[src/rtl/combat_resolver.sv]
// -----------------------------------------------------------------------------
// combat_resolver
// Resolves punches and kicks between the left and right fighters once per
// video frame. It applies reach, block and post-hit cooldown rules and tracks
// each fighter's health.
//
// Ports:
//   clk_25MHz        in   pixel clock, sole clock
//   Reset            in   synchronous, active-low reset
//   vsync            in   VGA vsync; its rising edge is the frame tick
//   fighting         in   high while the fight screen is shown
//   edgeL_R          in   [9:0] right edge X of the left fighter
//   edgeR_L          in   [9:0] left edge X of the right fighter
//   punchL/kickL/blockL, punchR/kickR/blockR   in   action levels
//   healthL/healthR  out  [7:0] current health (registered)
//   deathL/deathR    out  fighter is at 0 health (registered)
//   hitL/hitR        out  one-cycle pulse when that fighter takes damage
// -----------------------------------------------------------------------------
module combat_resolver #(
    parameter logic [7:0] MAX_HEALTH      = 8'd100,
    parameter logic [7:0] PUNCH_DMG       = 8'd5,
    parameter logic [7:0] KICK_DMG        = 8'd10,
    parameter int         BLOCK_SHIFT     = 2,
    parameter logic [9:0] PUNCH_REACH     = 10'd16,
    parameter logic [9:0] KICK_REACH      = 10'd24,
    parameter logic [7:0] COOLDOWN_FRAMES = 8'd20
) (
    input  logic       clk_25MHz,
    input  logic       Reset,
    input  logic       vsync,
    input  logic       fighting,
    input  logic [9:0] edgeL_R,
    input  logic [9:0] edgeR_L,
    input  logic       punchL,
    input  logic       kickL,
    input  logic       blockL,
    input  logic       punchR,
    input  logic       kickR,
    input  logic       blockR,
    output logic [7:0] healthL,
    output logic [7:0] healthR,
    output logic       deathL,
    output logic       deathR,
    output logic       hitL,
    output logic       hitR
);

    typedef enum logic [1:0] {
        IDLE  = 2'd0,
        FIGHT = 2'd1,
        KO    = 2'd2
    } state_t;

    state_t     state_r, state_s;
    logic       vsync_q_r, fighting_q_r;
    logic [7:0] cooldown_l_r, cooldown_r_r;
    logic [7:0] cooldown_l_s, cooldown_r_s;
    logic [7:0] health_l_s, health_r_s;
    logic       death_l_s, death_r_s, hit_l_s, hit_r_s;

    logic       frame_tick_s, fight_start_s;
    logic [9:0] gap_s;
    logic       kick_l_ok_s, punch_l_ok_s, kick_r_ok_s, punch_r_ok_s;
    logic       land_l_s, land_r_s;
    logic [7:0] dmg_to_r_s, dmg_to_l_s;

    // Health minus damage, clamped at zero so a low fighter never wraps to 255.
    function automatic logic [7:0] sat_sub(input logic [7:0] a, input logic [7:0] b);
        logic [7:0] res;
        if (a > b) begin
            res = a - b;
        end else begin
            res = 8'd0;
        end
        return res;
    endfunction

    assign frame_tick_s  = vsync & ~vsync_q_r;
    assign fight_start_s = fighting & ~fighting_q_r;

    // Overlapping fighters count as touching (gap 0).
    assign gap_s = (edgeR_L >= edgeL_R) ? (edgeR_L - edgeL_R) : 10'd0;

    assign kick_l_ok_s  = kickL  && (gap_s <= KICK_REACH);
    assign punch_l_ok_s = punchL && (gap_s <= PUNCH_REACH);
    assign kick_r_ok_s  = kickR  && (gap_s <= KICK_REACH);
    assign punch_r_ok_s = punchR && (gap_s <= PUNCH_REACH);

    // An attacker can only land while its cooldown is clear and it is not blocking.
    assign land_l_s = (cooldown_l_r == 8'd0) && !blockL && (kick_l_ok_s || punch_l_ok_s);
    assign land_r_s = (cooldown_r_r == 8'd0) && !blockR && (kick_r_ok_s || punch_r_ok_s);

    // Damage dealt by each side; kick wins over punch when it is in reach.
    always_comb begin
        dmg_to_r_s = 8'd0;
        dmg_to_l_s = 8'd0;
        if (land_l_s) begin
            dmg_to_r_s = kick_l_ok_s ? KICK_DMG : PUNCH_DMG;
            if (blockR) begin
                dmg_to_r_s = dmg_to_r_s >> BLOCK_SHIFT;
            end else begin
                dmg_to_r_s = dmg_to_r_s;
            end
        end else begin
            dmg_to_r_s = 8'd0;
        end
        if (land_r_s) begin
            dmg_to_l_s = kick_r_ok_s ? KICK_DMG : PUNCH_DMG;
            if (blockL) begin
                dmg_to_l_s = dmg_to_l_s >> BLOCK_SHIFT;
            end else begin
                dmg_to_l_s = dmg_to_l_s;
            end
        end else begin
            dmg_to_l_s = 8'd0;
        end
    end

    // Next-state and next-value logic for the round FSM.
    always_comb begin
        state_s      = state_r;
        health_l_s   = healthL;
        health_r_s   = healthR;
        death_l_s    = deathL;
        death_r_s    = deathR;
        hit_l_s      = 1'b0;
        hit_r_s      = 1'b0;
        cooldown_l_s = cooldown_l_r;
        cooldown_r_s = cooldown_r_r;
        case (state_r)
            IDLE: begin
                health_l_s   = MAX_HEALTH;
                health_r_s   = MAX_HEALTH;
                death_l_s    = 1'b0;
                death_r_s    = 1'b0;
                cooldown_l_s = 8'd0;
                cooldown_r_s = 8'd0;
                if (fight_start_s) begin
                    state_s = FIGHT;
                end else begin
                    state_s = IDLE;
                end
            end
            FIGHT: begin
                if (!fighting) begin
                    state_s      = IDLE;
                    health_l_s   = MAX_HEALTH;
                    health_r_s   = MAX_HEALTH;
                    death_l_s    = 1'b0;
                    death_r_s    = 1'b0;
                    cooldown_l_s = 8'd0;
                    cooldown_r_s = 8'd0;
                end else if (frame_tick_s) begin
                    // Both sides resolve from pre-tick health, so a double KO is possible.
                    if (cooldown_l_r != 8'd0) begin
                        cooldown_l_s = cooldown_l_r - 8'd1;
                    end else if (land_l_s) begin
                        cooldown_l_s = COOLDOWN_FRAMES;
                    end else begin
                        cooldown_l_s = 8'd0;
                    end
                    if (cooldown_r_r != 8'd0) begin
                        cooldown_r_s = cooldown_r_r - 8'd1;
                    end else if (land_r_s) begin
                        cooldown_r_s = COOLDOWN_FRAMES;
                    end else begin
                        cooldown_r_s = 8'd0;
                    end
                    health_r_s = sat_sub(healthR, dmg_to_r_s);
                    health_l_s = sat_sub(healthL, dmg_to_l_s);
                    hit_r_s    = (dmg_to_r_s != 8'd0);
                    hit_l_s    = (dmg_to_l_s != 8'd0);
                    death_r_s  = (health_r_s == 8'd0);
                    death_l_s  = (health_l_s == 8'd0);
                    if (death_l_s || death_r_s) begin
                        state_s = KO;
                    end else begin
                        state_s = FIGHT;
                    end
                end else begin
                    state_s = FIGHT;
                end
            end
            KO: begin
                // Outputs stay frozen so the ending screen keeps seeing the death flags.
                if (fight_start_s) begin
                    state_s      = FIGHT;
                    health_l_s   = MAX_HEALTH;
                    health_r_s   = MAX_HEALTH;
                    death_l_s    = 1'b0;
                    death_r_s    = 1'b0;
                    cooldown_l_s = 8'd0;
                    cooldown_r_s = 8'd0;
                end else begin
                    state_s = KO;
                end
            end
            default: begin
                state_s      = IDLE;
                health_l_s   = MAX_HEALTH;
                health_r_s   = MAX_HEALTH;
                death_l_s    = 1'b0;
                death_r_s    = 1'b0;
                cooldown_l_s = 8'd0;
                cooldown_r_s = 8'd0;
            end
        endcase
    end

    // State, edge-detect history, cooldowns and registered outputs.
    always_ff @(posedge clk_25MHz) begin
        if (!Reset) begin
            state_r      <= IDLE;
            vsync_q_r    <= 1'b0;
            fighting_q_r <= 1'b0;
            cooldown_l_r <= 8'd0;
            cooldown_r_r <= 8'd0;
            healthL      <= MAX_HEALTH;
            healthR      <= MAX_HEALTH;
            deathL       <= 1'b0;
            deathR       <= 1'b0;
            hitL         <= 1'b0;
            hitR         <= 1'b0;
        end else begin
            state_r      <= state_s;
            vsync_q_r    <= vsync;
            fighting_q_r <= fighting;
            cooldown_l_r <= cooldown_l_s;
            cooldown_r_r <= cooldown_r_s;
            healthL      <= health_l_s;
            healthR      <= health_r_s;
            deathL       <= death_l_s;
            deathR       <= death_r_s;
            hitL         <= hit_l_s;
            hitR         <= hit_r_s;
        end
    end

endmodule

[config.mk]
export PLATFORM = ihp-sg13g2
export DESIGN_NAME = combat_resolver
export DESIGN_NICKNAME = d
export VERILOG_FILES = /design/src/rtl/combat_resolver.sv
export SDC_FILE = /design/constraint.sdc
export NUM_CORES = 1
export LEC_CHECK = 0
export BUFFER_PORTS_ARGS = -buffer_cell sg13g2_buf_2
export CORE_UTILIZATION = 60
export CTS_BUF_LIST = sg13g2_buf_4
export DETAILED_ROUTE_END_ITERATION = 10
export GPL_TIMING_DRIVEN = 0
export PLACE_DENSITY = 0.8
export SLEW_MARGIN = 10
export SYNTH_ARGS = -nofsm -noshare
export SYNTH_HDL_FRONTEND = slang
export SYNTH_SLANG_ARGS = --single-unit
export TNS_END_PERCENT = 50
[constraint.sdc]
create_clock -name clk_25MHz -period 3.04 [get_ports clk_25MHz]
set_clock_uncertainty 0.1 [all_clocks]
set_input_delay 0.152 -clock clk_25MHz [delete_from_list [all_inputs] [get_ports clk_25MHz]]
set_output_delay 0.152 -clock clk_25MHz [all_outputs]
set_load 0.01 [all_outputs]
# Word level (Yosys, flattened, before mapping)
# Cells that the tools add are included.
dict set report classes {
  add_sub_neg 5
  order_cmp 5
  eq_ne 4
  n_mux 46
  bitwise_logic 4
  n_reduce_logical 24
}
# op count
set ops {}
lappend ops {{2-to-1 mux 8 bit} 21}
lappend ops {{case mux 8 bit (2 select lines)} 4}
lappend ops {{logical NOT 8 bit} 4}
lappend ops {{nonzero test 8 bit} 4}
lappend ops {{less-or-equal comparator 10 x 5 -> 1 bit (second input constant)} 2}
lappend ops {{2-to-1 mux 4 bit} 5}
lappend ops {{> comparator 8 bit} 2}
lappend ops {{subtractor 8 x 1 -> 8 bit (second input constant)} 2}
lappend ops {{subtractor 8 bit} 2}
lappend ops {{greater-or-equal comparator 10 bit} 1}
lappend ops {{2-to-1 mux 10 bit} 1}
lappend ops {{2-to-1 mux 5 bit} 2}
lappend ops {{subtractor 10 bit} 1}
lappend ops {{logical AND 1 bit} 8}
lappend ops {{2-to-1 mux 2 bit} 4}
lappend ops {{2-to-1 mux 1 bit} 6}
lappend ops {{case mux 2 bit (3 select lines)} 1}
lappend ops {{case mux 1 bit (2 select lines)} 2}
lappend ops {{AND reduction 4 bit} 1}
lappend ops {{logical OR 1 bit} 3}
lappend ops {{inequality test 3 bit (second input constant)} 1}
lappend ops {{bitwise AND 1 bit} 2}
lappend ops {{equality test 2 x 1 -> 1 bit (second input constant)} 1}
lappend ops {{equality test 2 bit (second input constant)} 1}
lappend ops {{other kinds (5)} 7}
dict set report word_totals {
  ff_bits 40
  out_inout_bits 20
  wordCells 99
}

# Depth between registers and ports, before layout
# Gate-level depths: netlist of run 1.
dict set report depth {
  depth_word 18
  depth_mapped 15
  ltp_nobuf 12
}

# Worst setup path before layout of run 1
# No wires, ideal clock.
dict set report synth_path {
  path_type {input port to flip-flop}
  start {input edgeL_R[0]}
  end {register healthL[5]}
  setup_ns 0.119
  arrival_ns 1.945
  slack_ns 0.876
  path_stages 13
  n_path_buf 1
  path_cell_list {nor2b_2 -> a21oi_2 -> o21ai_1 -> nand4_1 -> a21oi_1 -> a221oi_1 -> or4_1 -> buf_4 -> a221oi_1 -> o21ai_1 -> nor3_2 -> mux2_1 -> or2_1}
}
dict set report synth_between {
  elab_chain_cells 15
  elab_cells_between_ends 21
  classes_between {add/sub (2); order compare (4); mux (11); reduce/logical (4)}
}
# item line_no
set synth_rtl {}
lappend synth_rtl {{start, declared} 32} ;# input logic [9:0] edgeL_R,
lappend synth_rtl {{subtractor 10 bit or greater-or-equal comparator 10 bit (tied branches)} 82} ;# assign gap_s = (edgeR_L >= edgeL_R) ? (edgeR_L - edgeL_R) : 10'd0;
lappend synth_rtl {{2-to-1 mux 10 bit (*)} 82}
lappend synth_rtl {{less-or-equal comparator 10 x 5 -> 1 bit (on tied branches)} {86, 87}}
lappend synth_rtl {{logical AND 1 bit (on tied branches)} {86, 87}}
lappend synth_rtl {{2-to-1 mux 4 bit or logical OR 1 bit (tied branches)} {108, 91}}
lappend synth_rtl {{2-to-1 mux 4 bit or logical AND 1 bit (tied branches)} {109, 91}}
lappend synth_rtl {{2-to-1 mux 8 bit (*)} 107} ;# if (land_r_s) begin
lappend synth_rtl {{subtractor 8 bit or > comparator 8 bit (tied branches)} {71, 70}}
lappend synth_rtl {{2-to-1 mux 8 bit (*)} 70} ;# if (a > b) begin
lappend synth_rtl {{2-to-1 mux 8 bit (*)} 153} ;# end else if (frame_tick_s) begin
lappend synth_rtl {{2-to-1 mux 8 bit (*)} 145} ;# if (!fighting) begin
lappend synth_rtl {{2-to-1 mux 8 bit (*)} 130} ;# case (state_r)
lappend synth_rtl {{2-to-1 mux 8 bit (*)} 153}
lappend synth_rtl {{2-to-1 mux 8 bit (*)} 145}
lappend synth_rtl {{case mux 8 bit (2 select lines) (*)} 130}
lappend synth_rtl {{end signal, assigned} 230} ;# healthL <= health_l_s;
lappend synth_rtl {{end, declared} 40} ;# output logic [7:0] healthL,
# Mark *: on every way between the ends. The rest lies on a longest branch, timed or not. The select of a mux whose other input is x is not followed.
# A chain may end at the register's enable or synchronous reset.

# Final worst setup path of run 1
dict set report layout_path {
  start {register cooldown_r_r[0]}
  end {register healthL[2]}
}
dict set report layout_between {
  elab_chain_cells 12
  elab_cells_between_ends 13
  classes_between {add/sub (1); order compare (1); mux (8); reduce/logical (3)}
}
# item line_no
set layout_rtl {}
lappend layout_rtl {{start, declared} 56} ;# logic [7:0] cooldown_l_r, cooldown_r_r;
lappend layout_rtl {{start signal, assigned} 229} ;# cooldown_r_r <= cooldown_r_s;
lappend layout_rtl {{logical NOT 8 bit (*)} 91} ;# assign land_r_s = (cooldown_r_r == 8'd0) && !blockR && (kick_r_ok_s || punch_r_ok_s);
lappend layout_rtl {{logical AND 1 bit (*) (2 in series)} 91}
lappend layout_rtl {{2-to-1 mux 8 bit (*)} 107}
lappend layout_rtl {{subtractor 8 bit or > comparator 8 bit (tied branches)} {71, 70}}
lappend layout_rtl {{2-to-1 mux 8 bit (*)} 70}
lappend layout_rtl {{2-to-1 mux 8 bit (*)} 153}
lappend layout_rtl {{2-to-1 mux 8 bit (*)} 145}
lappend layout_rtl {{2-to-1 mux 8 bit (*)} 130}
lappend layout_rtl {{2-to-1 mux 8 bit (*)} 153}
lappend layout_rtl {{2-to-1 mux 8 bit (*)} 145}
lappend layout_rtl {{case mux 8 bit (2 select lines) (*)} 130}
# Marked as above.

==> impl_metrics.env, run 1 <==
export IMPL_drc=0
export IMPL_path_common_cell="a221oi_1"
export IMPL_die_y_um=134
export IMPL_first_iter_violations=269
export IMPL_metal4_usage_pct=0.315
export IMPL_drive_gt1_share_pct=15.3
export IMPL_arrival_ns=2.61
export IMPL_grt_start_max_net_pins=9
export IMPL_gr_total_overflow=0
export IMPL_yosysSeqAreaShare_pct=33.4
export IMPL_routedWlPerCell_um=21.8
export IMPL_grt_pass1_wl_mm=19.3
export IMPL_synth_area_per_cell_um2=13.4
export IMPL_cts_tree="done"
export IMPL_holdPathEnd="fighting_q_r$_SDFF_PN0_"
export IMPL_critPathMaxFanout=8
export IMPL_io_pins=50
export IMPL_rsz0062_at_grt="false"
export IMPL_worst_slew_pin_transition_ns=0.355
export IMPL_htreeDepth=3
export IMPL_syn_area_um2=5870
export IMPL_globalplace_congestion=0.488
export IMPL_fmax_mhz=382
export IMPL_slew_violations=0
export IMPL_totalWireLength_mm=12.0
export IMPL_finalSetupViolations=0
export IMPL_slowest_delay_ns=0.32
export IMPL_io_buffer_count=44
export IMPL_min_from="fighting"
export IMPL_p_total_mw=1.15
export IMPL_cts_sinks=40
export IMPL_yosys_warnings=1
export IMPL_die_w_um=134
export IMPL_gr_usage_metal3_pct=14.7
export IMPL_p_leak_nw=186
export IMPL_path_clk_slew_ns=0.04
export IMPL_worstSetupStartpoint="cooldown_r_r[0]$_SDFFE_PN0P_"
export IMPL_detail_route_antenna_nets=0
export IMPL_n_tap_cell=0
export IMPL_path_class="flip-flop to flip-flop"
export IMPL_path_cells="nor4_2 > nand2_1 > nor3_1 > nand4_1 > a221oi_1 > buf_4 > nor2_2 > a221oi_1 > o21ai_1 > a21oi_2 > or4_1 > nand3_1"
export IMPL_critPathTopFamily="simple AND/OR/NAND/NOR gates"
export IMPL_antenna_found_initial=0
export IMPL_vdd_ir_drop_worst_mv=1.43
export IMPL_power_density_nw_per_um2=168
export IMPL_r2r_end="healthL[2]$_SDFFE_PN1P_"
export IMPL_cts_setup_buffers=0
export IMPL_synthesis_instances=437
export IMPL_first_pass_iters=4
export IMPL_syn_to_final_growth_pct=16.5
export IMPL_metal2_usage_pct=23.1
export IMPL_hold_viol=0
export IMPL_fin_nets=581
export IMPL_grt_pass1_vias=3354
export IMPL_die_area_um2=17900
export IMPL_maxSlewHeadroom_pct=85.8
export IMPL_dp_hpwl_mm=9.72
export IMPL_reg2reg_from="cooldown_r_r[0]$_SDFFE_PN0P_"
export IMPL_r2r_slack_ns=0.43
export IMPL_hold_buffers=1
export IMPL_insertion_delay_ns=0.22
export IMPL_core_rowCount=25
export IMPL_synth_ff_type="dfrbpq_1"
export IMPL_path_buf_inv=1
export IMPL_cts_made_buffers=9
export IMPL_finalCritPeriodShare_pct=86.0
export IMPL_gr_usage_all_layers_pct=9.27
export IMPL_drv_cap=0
export IMPL_vias_per_cell=6.22
export IMPL_min_path_cells=2
export IMPL_n_antenna_cell=0
export IMPL_endpoint_kind="flip-flop"
export IMPL_reg2reg_depth=12
export IMPL_worstSetupStartpointType="flip-flop"
export IMPL_fin_setup_tns_ns=0
export IMPL_cts_root_buffer="buf_4"
export IMPL_synth_seq_cells=40
export IMPL_cp_required_ns=3.03
export IMPL_clk_path_buf_depth=2
export IMPL_crit_slowest_cell="nor3_1"
export IMPL_fin_crit_ns=2.61
export IMPL_initial_utilization_pct=63.1
export IMPL_synth_cell_types=39
export IMPL_status="finished clean"
export IMPL_fanout_violations=0
export IMPL_min_path_type="input pin to flip-flop"
export IMPL_cts_repair_resized=0
export IMPL_dr_total_vias=3413
export IMPL_top_usage_layer="Metal2"
export IMPL_coreArea_um2=9300
==> sequential cells by signal, indices dropped and copies added (netlist names) <==
register / count
state_r: 2
deathR: 1
hitL: 1
healthL: 8
healthR: 8
deathL: 1
cooldown_l_r: 8
cooldown_r_r: 8
vsync_q_r: 1
hitR: 1
fighting_q_r: 1
==> cell type report <==
cell class	count	area, um^2
plain buffers	31	354
clock buffers	9	131
fillers	451	2460
inverters	22	122
multi-input cells	343	3430
flip-flops and latches	40	1960
tie cells	40	290
repair buffers	64	553
==> kinds of logic after synthesis <==
group           Yosys count  synth area share [%]
other cells               1                 0.124
mux                       2                 0.649
flops                    40                  33.4
buf+inv                  53                  8.10
simple gates            203                  32.7
xor+xnor                 11                  2.72
compound gates          127                  22.3
==> cells in the final DEF, fill, tap and decap left out, drive strengths merged, types with 8 or more instances in the layout <==
master,n
a21o,9
a21oi,36
a221oi,18
a22oi,9
and2,17
buf,103
dfrbpq,40
inv,22
nand2,34
nand2b,23
nand3,13
nor2,28
nor2b,17
nor3,24
nor4,8
o21ai,55
or2,8
or4,8
tiehi,40
xnor2,8
==> cells in the mapped netlist (4+ instances only) <==
cell type  count  area share [%]
a21o_1         9             1.9
nand2_1       33             4.1
nand3_1       13             2.0
and3_1         6             1.3
nand2b_1      22             3.4
nor2b_1       14             2.2
buf_1         14             1.7
o21ai_1       55             8.5
xnor2_1        8             2.0
or2_1          8             1.2
dfrbpq_1      40              33
nor4_1         6             1.1
buf_4         10             2.5
a22oi_1        9             1.7
and2_1        17             2.6
a221oi_1      18             4.5
nor3_1        22             3.4
buf_2          4            0.62
inv_1         21             1.9
or4_1          8             2.0
nand4_1        7             1.3
a21oi_1       34             5.3
nor2_1        27             3.3
nand3b_1       5             1.1
==> routing by layer <==
metal	vias up	routed length, um
Metal2	1524	6320
Metal3	117	5110
Metal4	0	552
Metal5	-	0
Metal1	1772	-
==> stage by stage <==
| step | utilization [%] | setup WS (ns) | std cells | cell area [um^2] | hold slack (ns) |
|---|---|---|---|---|---|
| 2_1_floorplan | - | 0.876 | 476 | 6150 | 0.139 |
| 3_3_place_gp | 70.5 | 0.432 | 520 | 6550 | 0.160 |
| 3_5_place_dp | 72.0 | 0.380 | 539 | 6690 | 0.167 |
| 4_1_cts | 73.5 | 0.427 | 549 | 6840 | 0.0263 |
| 5_1_grt | 73.5 | 0.195 | 549 | 6840 | 0.0249 |
| 6_report | 73.5 | 0.425 | 549 | 6840 | 0.0373 |
==> how the worst max path moves through the flow <==
stage / end / depth (start not counted)
floorplan: healthL[5]$_SDFFE_PN1P_ / 13
global placement: healthL[2]$_SDFFE_PN1P_ / 14
detailed placement: healthL[2]$_SDFFE_PN1P_ / 14
CTS: healthL[2]$_SDFFE_PN1P_ / 12
global route: healthL[2]$_SDFFE_PN1P_ / 12
finish: healthL[2]$_SDFFE_PN1P_ / 12
==> power breakdown <==
part	total (mW)	internal [mW]	switching, mW
registers	0.721	0.715	0.00609
clock network	0.221	0.108	0.112
logic	0.210	0.0860	0.124
total	1.15	0.909	0.243
Power figures use the tool's default switching activity.
==> run 2: changes to the inputs <==
--- a/config.mk
+++ b/config.mk
@@ -6,11 +6,12 @@
 export NUM_CORES = 1
 export LEC_CHECK = 0
 export BUFFER_PORTS_ARGS = -buffer_cell sg13g2_buf_2
-export CORE_UTILIZATION = 60
+export CORE_UTILIZATION = 45
 export CTS_BUF_LIST = sg13g2_buf_4
 export DETAILED_ROUTE_END_ITERATION = 10
 export GPL_TIMING_DRIVEN = 0
-export PLACE_DENSITY = 0.8
+export HOLD_SLACK_MARGIN = 0.05
+export PLACE_DENSITY = 0.62
 export SLEW_MARGIN = 10
 export SYNTH_ARGS = -nofsm -noshare
 export SYNTH_HDL_FRONTEND = slang
==> run 2 against run 1 <==
Net effect:
- combinational power is essentially flat
- non-clock buffer count grew 1
- critical path depth grew 3
- routed wire length grew 4.9%
- largest cell class unchanged
- final cell count grew 0.18%
- critical path type unchanged
- maximum frequency grew 0.87%
- setup slack gained 0.023 ns
==> impl_metrics.env, run 2 (same netlist as run 1, synthesis figures left out) <==
export IMPL_status="finished clean"
export IMPL_worstSetupStartpointType="flip-flop"
export IMPL_fmax_mhz=386
export IMPL_antenna_found_initial=0
export IMPL_min_path_cells=4
export IMPL_syn_to_final_growth_pct=16.7
export IMPL_n_antenna_cell=0
export IMPL_initial_utilization_pct=47.1
export IMPL_globalplace_congestion=0.474
export IMPL_cts_repair_resized=0
export IMPL_io_pins=50
export IMPL_die_y_um=149
export IMPL_setup_ws_ns=0.448
export IMPL_n_tap_cell=0
export IMPL_totalWireLength_mm=12.6
export IMPL_final_cells=550
export IMPL_fin_crit_ns=2.59
export IMPL_critPathMaxFanout=8
export IMPL_gr_total_overflow=0
export IMPL_final_common_cell="o21ai_1"
export IMPL_coreArea_um2=12500
export IMPL_rsz0062_at_grt="false"
export IMPL_dpl_instance_area_um2=6690
export IMPL_maxSlewHeadroom_pct=85.3
export IMPL_finalCritPeriodShare_pct=85.3
export IMPL_min_from="Reset"
export IMPL_cts_tree="done"
export IMPL_clk_path_buf_depth=2
export IMPL_htreeDepth=3
export IMPL_reg2reg_depth=15
export IMPL_cts_made_buffers=9
export IMPL_die_w_um=149
export IMPL_path_clk_slew_ns=0.04
export IMPL_insertion_delay_ns=0.23
export IMPL_endpoint_kind="flip-flop"
export IMPL_gr_usage_all_layers_pct=7.95
export IMPL_dp_cells=539
export IMPL_first_iter_violations=195
export IMPL_grt_pass1_wl_mm=20.6
export IMPL_cp_required_ns=3.04
export IMPL_dr_total_vias=3356
export IMPL_wl_metal3_mm=5.80
export IMPL_die_area_um2=22300
export IMPL_reg2reg_from="cooldown_l_r[0]$_SDFFE_PN0P_"
export IMPL_power_density_nw_per_um2=169
export IMPL_hold_viol=0
export IMPL_slew_violations=0
export IMPL_core_rowCount=29
export IMPL_drc=0
export IMPL_min_path_type="input pin to flip-flop"
export IMPL_holdPathEnd="cooldown_l_r[3]$_SDFFE_PN0P_"
export IMPL_final_cell_mix="o21ai_1, buf_2, dfrbpq_1, tiehi, a21oi_1"
export IMPL_cts_sinks=40
export IMPL_detail_route_antenna_nets=0
export IMPL_first_pass_iters=4
export IMPL_final_area_um2=6850
export IMPL_fanout_violations=0
export IMPL_fin_setup_tns_ns=0
export IMPL_io_buffer_count=44
export IMPL_drive_gt1_share_pct=15.3
export IMPL_route_metal4_wl_um=207
export IMPL_vdd_ir_drop_worst_mv=2.37
export IMPL_p_total_mw=1.16
export IMPL_metal2Wirelength_mm=6.56
export IMPL_r2r_slack_ns=0.45
export IMPL_vias_per_cell=6.10
export IMPL_path_class="flip-flop to flip-flop"
export IMPL_r2r_end="healthR[1]$_SDFFE_PN0P_"
export IMPL_grt_start_max_net_pins=9
export IMPL_grt_pass1_vias=3426
export IMPL_worst_slew_pin_transition_ns=0.370
export IMPL_arrival_ns=2.59
export IMPL_p_leak_nw=374
export IMPL_fin_nets=582
export IMPL_dp_hpwl_mm=10.0
export IMPL_cts_root_buffer="buf_4"
export IMPL_place_ws_ns=0.374
export IMPL_routedWlPerCell_um=22.9
export IMPL_drv_cap=0
export IMPL_finalSetupViolations=0
run 2: repair_timing:
| action | CTS | global route |
|---|---|---|
| setup buffers | 0 | 0 |
| hold buffers | 2 | 0 |
| hold endpoints to repair | 2 | 0 |
| endpoints found under the setup margin | 0 | 0 |
run 2: metal layers:
metal | track usage [%] | up-vias | share of wire, %
Metal5 | 0 | - | 0
Metal4 | 0 | 0 | 1.6
Metal3 | 13.3 | 61 | 46
Metal2 | 19.1 | 1526 | 52
Metal1 | - | 1769 | -
run 2: worst max path at each step:
stage                                  from                       to  depth (start not counted)
2_1_floorplan                    edgeL_R[0]  healthL[5]$_SDFFE_PN1P_                         13
3_3_place_gp                     edgeL_R[0]  healthL[2]$_SDFFE_PN1P_                         14
3_5_place_dp                     edgeL_R[0]  healthL[2]$_SDFFE_PN1P_                         14
4_1_cts        cooldown_l_r[0]$_SDFFE_PN0P_  healthR[1]$_SDFFE_PN0P_                         15
5_1_grt        cooldown_r_r[0]$_SDFFE_PN0P_  healthL[2]$_SDFFE_PN1P_                         12
6_report       cooldown_l_r[0]$_SDFFE_PN0P_  healthR[1]$_SDFFE_PN0P_                         15
run 2: through the flow:
step                      util (%)  hold slack, ns
after floorplan                  -           0.139
after global placement        52.6           0.157
after detailed placement      53.7           0.171
after CTS                     55.0           0.165
after global routing          55.0           0.187
final                         55.0           0.177
run 2: layout make-up:
type | count | area [um^2]
Buffer | 31 | 354
Clock buffer | 9 | 131
Fill cell | 759 | 5620
Inverter | 22 | 122
Multi-Input combinational cell | 343 | 3430
Sequential cell | 40 | 1960
Tie cell | 40 | 290
Timing Repair Buffer | 65 | 570
run 2: where the power goes:
part	total, mW	switching [mW]	internal, mW
clock	0.228	0.119	0.109
sequential	0.720	0.00588	0.714
combinational	0.213	0.126	0.0867
run 2: critical path, stage by stage (launching register included):
cell	delay (ns)
dfrbpq_1	0.21
nor4_1	0.17
nand3_1	0.15
nor3_1	0.22
and2_1	0.20
nand4_1	0.12
a221oi_1	0.15
or2_1	0.13
buf_1	0.14
a21oi_1	0.09
a221oi_1	0.20
buf_2	0.14
buf_1	0.18
nor3_1	0.09
o21ai_1	0.09
a21oi_1	0.08
